<file path="src/rtl/tick_timer_irq.sv">
// rtl/tick_timer_irq.sv - multi-channel tick-driven reload timer with sticky status and level irq
// Optional channel cascading (CTRL[3]) is built only when TICK_TIMER_CASCADE_EN is defined.
module tick_timer_irq #(
  parameter int WIDTH = 32,
  parameter int NCH   = 4
) (
  input  logic             clk,
  input  logic             reset,
  input  logic             tick,
  input  logic [WIDTH-1:0] addr,
  input  logic [WIDTH-1:0] din,
  input  logic             wen,
  input  logic             cs,
  output logic [WIDTH-1:0] dout,
  output logic             irq
);

`ifdef TICK_TIMER_CASCADE_EN
  localparam bit CASC_EN = 1'b1;
`else
  localparam bit CASC_EN = 1'b0;
`endif

  localparam logic [3:0] ADDR_STAT = 4'd12;
  localparam logic [3:0] ADDR_PEND = 4'd13;
  localparam int C_EN   = 0;
  localparam int C_PER  = 1;
  localparam int C_IE   = 2;
  localparam int C_CASC = 3;

  logic [WIDTH-1:0] reload_q [NCH];
  logic [WIDTH-1:0] reload_d [NCH];
  logic [WIDTH-1:0] count_q  [NCH];
  logic [WIDTH-1:0] count_d  [NCH];
  logic [3:0]       ctrl_q   [NCH];
  logic [3:0]       ctrl_d   [NCH];
  logic [NCH-1:0]   stat_q;
  logic [NCH-1:0]   stat_d;

  logic [3:0]     a;
  logic           wr;
  logic [NCH-1:0] ie;
  logic [NCH-1:0] pend;
  logic           hit_reload;
  logic           hit_count;
  logic           hit_ctrl;
  logic           step;
  logic           expire;
  logic           prev_expire;
  logic           unused_addr;

  assign a           = addr[3:0];
  assign wr          = cs & wen;
  assign unused_addr = ^addr[WIDTH-1:4];

  // Channels are evaluated in order so a cascaded channel sees its
  // predecessor's expiry pulse from the same cycle.
  always_comb begin
    stat_d      = stat_q;
    prev_expire = 1'b0;
    hit_reload  = 1'b0;
    hit_count   = 1'b0;
    hit_ctrl    = 1'b0;
    step        = 1'b0;
    expire      = 1'b0;
    if (wr && a == ADDR_STAT) stat_d = stat_q & ~din[NCH-1:0];
    for (int i = 0; i < NCH; i++) begin
      reload_d[i] = reload_q[i];
      count_d[i]  = count_q[i];
      ctrl_d[i]   = ctrl_q[i];
      hit_reload  = wr && (a == 4'(3 * i));
      hit_count   = wr && (a == 4'(3 * i + 1));
      hit_ctrl    = wr && (a == 4'(3 * i + 2));
      step        = (CASC_EN && i != 0 && ctrl_q[i][C_CASC]) ? prev_expire : tick;
      expire      = 1'b0;
      if (hit_reload) reload_d[i] = din;
      // A bus write to COUNT or CTRL swallows this cycle's step.
      if (hit_ctrl) begin
        ctrl_d[i] = din[3:0] & ((CASC_EN && i != 0) ? 4'hF : 4'h7);
        if (din[C_EN]) count_d[i] = reload_q[i];
      end else if (hit_count) begin
        count_d[i] = din;
      end else if (step && ctrl_q[i][C_EN] && count_q[i] != '0) begin
        if (count_q[i] == WIDTH'(1)) begin
          expire = 1'b1;
          if (ctrl_q[i][C_PER]) begin
            count_d[i] = reload_q[i];
          end else begin
            count_d[i]      = '0;
            ctrl_d[i][C_EN] = 1'b0;
          end
        end else begin
          count_d[i] = count_q[i] - WIDTH'(1);
        end
      end
      // Set after the W1C so a coincident expiry is never lost.
      if (expire) stat_d[i] = 1'b1;
      prev_expire = expire;
    end
  end

  always_comb begin
    ie = '0;
    for (int i = 0; i < NCH; i++) ie[i] = ctrl_q[i][C_IE];
  end

  assign pend = stat_q & ie;
  assign irq  = |pend;

  always_comb begin
    dout = '0;
    for (int i = 0; i < NCH; i++) begin
      if (a == 4'(3 * i))          dout = reload_q[i];
      else if (a == 4'(3 * i + 1)) dout = count_q[i];
      else if (a == 4'(3 * i + 2)) dout = WIDTH'(ctrl_q[i]);
    end
    if (a == ADDR_STAT)      dout = WIDTH'(stat_q);
    else if (a == ADDR_PEND) dout = WIDTH'(pend);
  end

  always_ff @(posedge clk or negedge reset) begin
    if (!reset) begin
      for (int i = 0; i < NCH; i++) begin
        reload_q[i] <= '0;
        count_q[i]  <= '0;
        ctrl_q[i]   <= '0;
      end
      stat_q <= '0;
    end else begin
      for (int i = 0; i < NCH; i++) begin
        reload_q[i] <= reload_d[i];
        count_q[i]  <= count_d[i];
        ctrl_q[i]   <= ctrl_d[i];
      end
      stat_q <= stat_d;
    end
  end

endmodule

</file>
<file path="config.mk">
export PLATFORM = asap7
export DESIGN_NAME = tick_timer_irq
export DESIGN_NICKNAME = d
export VERILOG_FILES = /design/src/rtl/tick_timer_irq.sv
export SDC_FILE = /design/constraint.sdc
export NUM_CORES = 1
export LEC_CHECK = 0
export BUFFER_PORTS_ARGS = -buffer_cell BUFx2_ASAP7_75t_R
export CAP_MARGIN = 20
export CORE_MARGIN = 1
export CORE_UTILIZATION = 38
export CORNER = TC
export DETAILED_ROUTE_END_ITERATION = 8
export HOLD_SLACK_MARGIN = 3.0
export SLEW_MARGIN = 5
export SYNTH_ARGS = -nofsm -noshare
export SYNTH_HDL_FRONTEND = slang
export SYNTH_SLANG_ARGS = --single-unit
</file>
<file path="constraint.sdc">
# times in ps, capacitances in fF
create_clock -name clk -period 530 [get_ports clk]
set_clock_uncertainty 15 [all_clocks]
set_input_delay 0 -clock clk [delete_from_list [all_inputs] [get_ports clk]]
set_output_delay 0 -clock clk [all_outputs]
set_load 5 [all_outputs]
</file>
==> impl_metrics.csv, run 1 <==
group,metric,value,unit
run_status,outcome,"finished, final reports clean",
critical_path,critPathMaxFanout,18,
clocking,clock-sinks,272,
logic_synthesis,synth-adder-area-share,0,%
placement,hpwl,7190,µm
global_route,grt_util_m4,3.01,%
sta,setup_tns,0,ps
logic_synthesis,synthFlopType,"DFFASRHQNx1",
global_route,grt_pass1_wl,14100,µm
floorplanning,die_y,29.7,µm
sta,final-hold-violation-count,0,
sta,max_freq,2.13,GHz
logic_synthesis,yosys.area_share.simple,23.1,%
clocking,clkTransAtPathRegs,16,ps
drt,wire_per_inst,3.55,µm
power_and_ir_drop,p_leak,0.247,µW
power_and_ir_drop,ir_drop,0.00306,V
layout,area_growth,13.3,%
drt,drtPass1Iterations,4,
clocking,cts_root_buffer,"BUFx8",
min_path,min_path_cells,6,
logic_synthesis,yosysTopAreaCellShare,35.4,%
placement,port_buffers,73,
critical_path,regToRegStartpoint,"count_q[98]",
critical_path,start_kind,"flip-flop",
run,cap_violations,0,
drt,ant_nets,0,
drt,wirelength,10000,µm
logic_synthesis,synth.distinct_cells,47,
sta,timing.final.crit_period,469,ps
logic_synthesis,synth_compound_area_share,30.2,%
logic_synthesis,async_reset_ff_share,100,%
placement,place.gp.congestion,0.648,
floorplanning,ios,102,
critical_path,critPathKind,"flip-flop to flip-flop",
min_path,hp-class,"primary input to flip-flop",
critical_path,cp-end-kind,"flip-flop",
clocking,tritoncts,"done",
drt,via_per_inst,9.04,
drt,remaining_drc_errors,0,
logic_synthesis,ys_seq_elements,272,
logic_synthesis,synth_comb_area_leader,"compound AO/OA/AOI/OAI gates",
global_route,grt_overflow,0,
floorplanning,start_util,38.3,%
logic_synthesis,yosys.area.top_type,"DFFASRHQNx1",
sta,relSlewSlack,28.5,%
logic_synthesis,yosys-top-cells-area,"DFFASRHQNx1 35%, AO21x1 6.6%, NOR2x1 5.5%, BUFx2 3.9%, OA211x2 3.8%",
sta,rsz0062_at_grt,"false",
clocking,htreeDepth,1,
global_route,grt_max_degree,93,
critical_path,crit_required,584,ps
logic_synthesis,yosysSeqAreaShare,35.4,%
floorplanning,die_w,29.7,µm
drt,dr_total_vias,25500,
layout,n_antenna_cell,0,
logic_synthesis,syn_area,291,µm²
floorplanning,coreArea,761,µm²
floorplanning,rows,102,
layout,multiInputGateArea,169,µm²
global_route,grt_pass1_vias,21500,
logic_synthesis,synthCells,2108,
layout,regArea,103,µm²
sta,drv_slew,0,
clocking,clock_path_buffers,3,
layout,layout-drive-gt1-share,32.9,%
critical_path,critPathArrivalTime,522,ps
logic_synthesis,avgSynthCellArea,0.138,µm²
critical_path,r2r-end,"count_q[113]",
clocking,cts_buffers,18,
power_and_ir_drop,power_density,8360,nW/µm²
clocking,worstSkewPairLatency,93,ps
global_route,use_m3,27.7,%
logic_synthesis,yosysWarnings,1,
global_route,globalRoutem2Util,29.7,%
layout,nFillCells,3755,
sta,hold_ws,6.20,ps
min_path,hold_start,"din[3]",
critical_path,r2r_slack,61,ps
min_path,min_to,"reload_q[67]",
sta,tightest_slew,229,ps
global_route,grt_usage,13.1,%
global_route,grt_busiest_layer,"M2",
layout,nets,2620,
logic_synthesis,synth-xor-area-share,4.57,%
sta,finalSetupViolCount,0,
drt,drt_iter0_markers,720,
sta,fin_crit_sh,88.5,%
floorplanning,die-area,882,µm²
critical_path,rr_worst_depth,7,
==> critical path: stages, from the launching register on <==
cell and delay, ps:
DFFASRHQNx1 85, AND4x1 72, AND2x2 55, AND3x1 52, AOI21x1 48, BUFx3 56, AO21x1 38, OAI21x1 9
==> through the flow <==
step / std cells / total power [µW] / worst slack, ps / utilization, % / area [µm²]
after floorplan: 2379 / 2000 / 160 / - / 303
after global placement: 2587 / 2190 / 85.1 / 40.5 / 308
after detailed placement: 2588 / 2210 / 78.7 / 40.5 / 308
after CTS: 2818 / 2740 / 75.9 / 43.4 / 330
after global routing: 2818 / 2820 / 57.7 / 43.4 / 330
final: 2818 / 2760 / 61.2 / 43.4 / 330
==> routing by layer <==
| metal | vias up | wire length, µm |
|---|---|---|
| M1 | 8443 | - |
| M2 | 14400 | 3360 |
| M3 | 2343 | 5020 |
| M4 | 256 | 1240 |
| M5 | 2 | 383 |
| M6 | 2 | 4 |
| M7 | - | 1 |
==> Yosys cell counts (39+ instances only) <==
library cell and n:
BUFx2 157, AND3x1 119, AND2x2 65, AOI22x1 47, OAI21x1 50, DFFASRHQNx1 272
OAI22x1 43, NAND2x1 73, AND4x1 85, OR3x1 81, OA22x2 66, OA211x2 94
XOR2x2 55, OA21x2 83, INVx1 100, NOR2x1 184, AO21x1 219, AOI21x1 39
==> how the worst max path moves through the flow <==
stage | startpoint | end | cells after the start | slack, ps
after floorplan | count_q[36] | count_q[54] | 8 | 160
after global placement | count_q[98] | count_q[113] | 7 | 85
after detailed placement | count_q[98] | count_q[121] | 7 | 79
after CTS | count_q[98] | count_q[121] | 7 | 76
after global routing | count_q[98] | count_q[121] | 7 | 58
final | count_q[98] | count_q[113] | 7 | 61
==> state kept, by name (all words and copies together), names as in the netlist <==
| register | count |
|---|---|
| count_q | 128 |
| ctrl_q | 12 |
| reload_q | 128 |
| stat_q | 4 |
==> logic make-up (layout without fill, tap and decap cells) <==
kind of cell | after synthesis | in the layout
compound gates | 745 | 745
simple gates | 712 | 712
buf+inv | 295 | 478
flops | 272 | 272
xor+xnor | 83 | 83
other cells | 1 | 272
==> final cells by class <==
type	instances	share of cell area (%)
inverter	100	1.32
timing repair buffer	347	8.28
clock buffer	25	1.98
tap	256	2.26
multi-input combinational	1540	51.1
sequential	272	31.2
clock inverter	6	0.234
tie	272	3.60
==> cells in the final DEF, fill, tap and decap left out, drive strengths merged <==
cell,netlist,routed
OA22,66,66
OA21,83,83
NAND2,74,74
TIEHI,1,272
BUF,195,372
OR5,7,7
AND2,66,66
AO221,31,31
AO31,2,2
OA211,94,94
INV,100,105
AOI21,39,39
OA33,1,1
AOI22,47,47
OR4,18,18
OR2,21,21
XOR2,55,55
AO22,2,2
DFFASRHQN,272,272
NOR2,185,185
AND4,87,87
AND3,119,119
OA222,33,33
NOR3,2,2
OA31,3,3
OAI22,43,43
OAI21,50,50
AO222,2,2
CKINVDC,0,1
OR3,81,81
NAND3,12,12
AO32,21,21
XNOR2,28,28
AOI211,5,5
AO21,219,219
AOI221,4,4
AND5,40,40
==> what timing repair did <==
| action | CTS | global route |
|---|---|---|
| hold buffers | 199 | 0 |
| setup endpoints to repair | 0 | 0 |
| endpoints found under the hold margin | 460 | 0 |
| setup buffers | 0 | 0 |
==> power breakdown <==
| part | internal, µW | switching [µW] |
|---|---|---|
| sequential | 856 | 379 |
| clock | 263 | 239 |
| combinational | 576 | 445 |
| total | 1700 | 1060 |
No activity file was read; power rests on OpenSTA's default activity.
==> run 2: changes to the inputs <==
Settings changed: ABC_AREA set to 1.
==> impl_metrics.csv, run 2 <==
group,metric,value,unit
logic_synthesis,synth_commonest_cells,"374 x AO21x1, 350 x INVx1, 272 x DFFASRHQNx1",
sta,final-hold-violation-count,0,
global_route,grt_pass1_wl,16000,µm
drt,wirelength,11700,µm
drt,via_per_inst,8.53,
layout,multiInputGateArea,178,µm²
logic_synthesis,synth-adder-area-share,0,%
placement,dpl_cell_area,326,µm²
logic_synthesis,yosysTopAreaCellShare,33.3,%
critical_path,cp-end-kind,"flip-flop",
clocking,tritoncts,"done",
logic_synthesis,synth_comb_area_leader,"compound AO/OA/AOI/OAI gates",
layout,regArea,103,µm²
global_route,grt_max_degree,115,
power_and_ir_drop,p_leak,0.267,µW
logic_synthesis,synth-xor-area-share,1.50,%
floorplanning,rows,105,
drt,drt_iter0_markers,785,
floorplanning,die_w,30.5,µm
layout,fin_area,348,µm²
drt,ant_nets,0,
clocking,worstSkewPairLatency,94,ps
clocking,htreeDepth,1,
sta,relSlewSlack,16.1,%
power_and_ir_drop,p_comb_share,45.1,%
layout,reg.largest.list,"count_q (128), reload_q (128), ctrl_q (12)",
logic_synthesis,synth.distinct_cells,43,
run_status,outcome,"finished, final reports clean",
critical_path,critPathKind,"flip-flop to flip-flop",
logic_synthesis,synth_compound_area_share,30.1,%
layout,n_antenna_cell,0,
power_and_ir_drop,power_density,8080,nW/µm²
floorplanning,coreArea,807,µm²
clocking,clkTransAtPathRegs,18,ps
logic_synthesis,yosysSeqAreaShare,33.3,%
power_and_ir_drop,netSwitchingPower,1210,µW
power_and_ir_drop,ir_drop,0.00246,V
drt,m3_length,5630,µm
global_route,grt_pass1_vias,23100,
logic_synthesis,yosysWarnings,1,
logic_synthesis,synthCells,2531,
layout,most-common-layout-cells,"372 x AO21x1, 350 x INVx1, 272 x DFFASRHQNx1, 272 x TIEHIx1, 266 x BUFx2",
clocking,postCtsSetupBuffers,0,
sta,setup_tns,0,ps
sta,drv_slew,0,
floorplanning,die_y,30.5,µm
logic_synthesis,synth.most_common_cell,"AO21x1",
logic_synthesis,yosys.area.top_type,"DFFASRHQNx1",
logic_synthesis,avgSynthCellArea,0.122,µm²
sta,rsz0062_at_grt,"false",
floorplanning,ios,102,
drt,wire_per_inst,3.60,µm
floorplanning,start_util,38.3,%
layout,nFillCells,4236,
drt,dr_total_vias,27800,
min_path,hp-class,"primary input to flip-flop",
critical_path,start_kind,"flip-flop",
critical_path,crit_required,584,ps
global_route,grt_usage,14.6,%
placement,port_buffers,73,
layout,nets,3050,
sta,timing.final.crit_period,454,ps
drt,highest-signal-layer,"M7",
logic_synthesis,synthFlopType,"DFFASRHQNx1",
critical_path,critPathArrivalTime,508,ps
global_route,grt_overflow,0,
logic_synthesis,syn_area,309,µm²
clocking,cts_root_buffer,"BUFx8",
clocking,cts_buffers,19,
power_and_ir_drop,p_clk_share,19.1,%
critical_path,rr_worst_depth,8,
layout,fin_util,43.1,%
critical_path,critPathMaxFanout,20,
layout,layout-drive-gt1-share,20.3,%
layout,area_growth,12.4,%
sta,fin_crit_sh,85.7,%
sta,finalSetupViolCount,0,
clocking,clock-sinks,272,
logic_synthesis,yosys-top-cells-area,"DFFASRHQNx1 33%, AO21x1 11%, NOR2x1 7.3%, NAND2x1 6.6%, INVx1 5.0%",
drt,wl_m4,1900,µm
logic_synthesis,ys_seq_elements,272,
drt,drtPass1Iterations,7,
min_path,min_path_cells,6,
power_and_ir_drop,seqPwrFrac,35.7,%
logic_synthesis,yosys.area_share.simple,25.8,%
logic_synthesis,async_reset_ff_share,100,%
drt,wl_m2,3630,µm
sta,tightest_slew,269,ps
sta,max_freq,2.20,GHz
drt,remaining_drc_errors,0,
placement,hpwl,8320,µm
sta,hold_ws,8.20,ps
floorplanning,die-area,932,µm²
layout,layout_commonest_cell,"AO21x1",
power_and_ir_drop,p_int,1600,µW
clocking,clock_path_buffers,3,
power_and_ir_drop,switching_share,43.2,%
run,cap_violations,0,
placement,place.gp.congestion,0.684,
==> run 2: cell types whose count changed after synthesis, moves of 48 or more <==
cell and delta:
AO21x1 +155, AOI21x1 +67, AND4x1 -55, NOR2x1 +73
OA22x2 -65, OAI21x1 +60, AO32x1 +78, NAND2x1 +160
OA211x2 -84, BUFx2 -48, INVx1 +250
==> run 2: worst paths after layout <==
check,start,endpoint,slack [ps]
max in group asynchronous,reset,count_q[41],328
worst min-delay path,din[1],reload_q[65],8
min in group asynchronous,reset,count_q[92],11
worst max register to register,count_q[99],count_q[96],76
worst min register to register,count_q[5],count_q[5],49
worst max-delay path,count_q[99],count_q[96],76
==> run 2: power groups by stage <==
stage / registers [µW] / logic, µW / clock network [µW]
after global placement: 1010 / 1190 / 0
final: 1000 / 1270 / 538
after floorplan: 954 / 1040 / 0
after global routing: 1010 / 1310 / 552
after detailed placement: 1010 / 1200 / 0
after CTS: 998 / 1250 / 535
==> run 2: timing repair <==
action / 4_1_cts / 5_1_grt
endpoints found under the setup margin: 0 / 0
endpoints found under the hold margin: 457 / 3
hold buffers: 194 / 1
==> run 2: cells by family (layout without fill, tap and decap cells) <==
group           count (synthesis)  after routing
buf+inv                       507            698
simple gates                  848            848
xor+xnor                       29             29
other cells                     1            272
flops                         272            272
compound gates                874            874
==> run 2: per-layer routing <==
metal	vias up	track usage, %
M4	315	6.24
M7	-	0
M6	6	0.134
M3	2607	29.8
M2	15600	31.4
M5	20	4.07
M1	9200	-
==> run 2: metrics by stage <==
stage / setup slack, ps / power [µW] / cells
3_3_place_gp: 78.8 / 2190 / 3028
2_1_floorplan: 163 / 1990 / 2802
6_report: 75.7 / 2810 / 3256
5_1_grt: 69.9 / 2870 / 3256
4_1_cts: 87.3 / 2780 / 3255
3_5_place_dp: 78.4 / 2210 / 3028
==> run 2: layout make-up <==
class                   instances  area share, %
clock buffers                  26           2.03
clock inverters                 7          0.176
inverters                     360           4.60
multi-input cells            1751           51.1
flip-flops and latches        272           29.7
well taps                     263           2.21
tie cells                     272           3.42
repair buffers                305           6.76
==> run 2: worst max-delay path: stages, from the launching register on <==
cell,delay (ps)
DFFASRHQNx1,75
AND4x1,57
NAND3x1,30
NOR2x2,30
AO21x1,25
AO21x2,65
INVx2,68
OA21x2,38
AOI22x1,14
==> run 3: changes to the inputs <==
Clock period 530 ps to 585 ps, I/O delays scaled along.
==> impl_metrics.csv, run 3 (same netlist as run 2, synthesis figures left out) <==
group,metric,value,unit
run_status,outcome,"complete, but fails checks",
run_status,violations,"negative hold slack",
clocking,cts_root_buffer,"BUFx8",
clocking,htreeDepth,1,
power_and_ir_drop,ir_drop,0.00318,V
sta,tightest_slew,258,ps
power_and_ir_drop,p_leak,0.265,µW
clocking,cts.hold.buffers_added,197,
sta,fin_crit_sh,78.2,%
drt,via_per_inst,8.43,
critical_path,critPathKind,"flip-flop to flip-flop",
run,cap_violations,0,
clocking,postCtsSetupBuffers,0,
sta,relSlewSlack,19.4,%
layout,layout_commonest_cell,"AO21x1",
power_and_ir_drop,power_density,7300,nW/µm²
clocking,clkTransAtPathRegs,18,ps
global_route,grt_overflow,0,
critical_path,cp_cell_sequence,"AND4x1, NAND3x1, NOR2x2, AO21x1, AO21x2, INVx2, NAND2x1, OA21x2",
layout,most-common-layout-cells,"372 x AO21x1, 350 x INVx1, 272 x DFFASRHQNx1, 272 x TIEHIx1, 270 x BUFx2",
clocking,tritoncts,"done",
critical_path,crit_slowest_cell,"DFFASRHQNx1",
critical_path,critPathArrivalTime,518,ps
sta,setup_slack,127,ps
drt,wl_m2,3600,µm
min_path,hp-class,"primary input to async pin",
placement,place.gp.congestion,0.685,
layout,fin_util,43.0,%
sta,timing.final.crit_period,458,ps
drt,ant_nets,0,
global_route,grt_pass1_vias,23100,
placement,port_buffers,73,
drt,wirelength,11500,µm
layout,layout-drive-gt1-share,20.1,%
clocking,clock-sinks,272,
critical_path,crit_required,645,ps
layout,area_growth,12.2,%
floorplanning,start_util,38.3,%
critical_path,cp-end-kind,"flip-flop",
global_route,grt_pass1_wl,15900,µm
sta,rsz0062_at_grt,"false",
critical_path,cpPeakStageDelay,75,ps
global_route,grt_usage,14.5,%
drt,drtPass1Iterations,5,
floorplanning,die_w,30.5,µm
sta,hold_ws,-8.49,ps
sta,setup_tns,0,ps
critical_path,start_kind,"flip-flop",
floorplanning,ios,102,
sta,max_freq,2.19,GHz
sta,final-hold-violation-count,10,
sta,drv_slew,0,
layout,regArea,103,µm²
floorplanning,rows,105,
clocking,cts_buffers,18,
layout,nFillCells,4257,
layout,reg.largest.list,"count_q (128), reload_q (128), ctrl_q (12)",
sta,finalSetupViolCount,0,
drt,dr_total_vias,27400,
critical_path,critPathMaxFanout,19,
floorplanning,die-area,932,µm²
floorplanning,die_y,30.5,µm
drt,m3_length,5460,µm
drt,wire_per_inst,3.55,µm
floorplanning,coreArea,807,µm²
drt,remaining_drc_errors,0,
layout,n_antenna_cell,0,
layout,nets,3045,
placement,hpwl,8230,µm
drt,wl_m4,1850,µm
layout,multiInputGateArea,178,µm²
global_route,grt_max_degree,78,
drt,drt_iter0_markers,779,
clocking,clock_path_buffers,3,
placement,dp_slack,120,ps
clocking,worstSkewPairLatency,97,ps
-- run 3: routing by layer --
metal  up-vias  track usage (%)  share of wire [%]
M1        9189                -                  -
M2       15400             30.9                 31
M3        2533             28.9                 47
M4         310             6.60                 16
M5          18             4.54                5.1
M6           0            0.288               0.36
M7           -                0                  0
-- run 3: power by group --
group          switching (µW)  total [µW]  internal (µW)
Clock                     224         477            253
Sequential                212         911            699
Combinational             658        1140            486
-- run 3: worst paths after layout --
kind / startpoint / to / slack, ps / depth (start not counted)
max reg2reg: count_q[98] / count_q[107] / 127 / 8
max: count_q[98] / count_q[107] / 127 / 8
max in group asynchronous: reset / count_q[119] / 417 / 7
min: reset / reload_q[44] / -8 / 6
min in group clk: din[7] / reload_q[103] / 4 / 7
min reg2reg: count_q[5] / count_q[5] / 50 / 1
-- run 3: layout make-up --
| cell class | count | share of cell area [%] |
|---|---|---|
| Clock buffer | 27 | 2.02 |
| Clock inverter | 5 | 0.122 |
| Inverter | 360 | 4.61 |
| Multi-Input combinational cell | 1751 | 51.2 |
| Sequential cell | 272 | 29.7 |
| Tap cell | 263 | 2.21 |
| Tie cell | 272 | 3.43 |
| Timing Repair Buffer | 301 | 6.65 |
-- run 3: critical path: cells and delay by family, from the launching register on --
| kind | cells | cell delay [ps] |
|---|---|---|
| simple gates | 4 | 158 |
| compound gates | 3 | 116 |
| flops | 1 | 75 |
| buf+inv | 1 | 70 |
-- run 3: metrics by stage --
step	std cells	hold slack, ps	power [µW]	area [µm²]
floorplan	2802	-36.2	1800	321
global placement	3022	0.229	1990	325
detailed placement	3022	-0.384	2000	325
CTS	3251	3.05	2510	347
global route	3251	3.49	2590	347
finish	3251	-8.49	2530	347
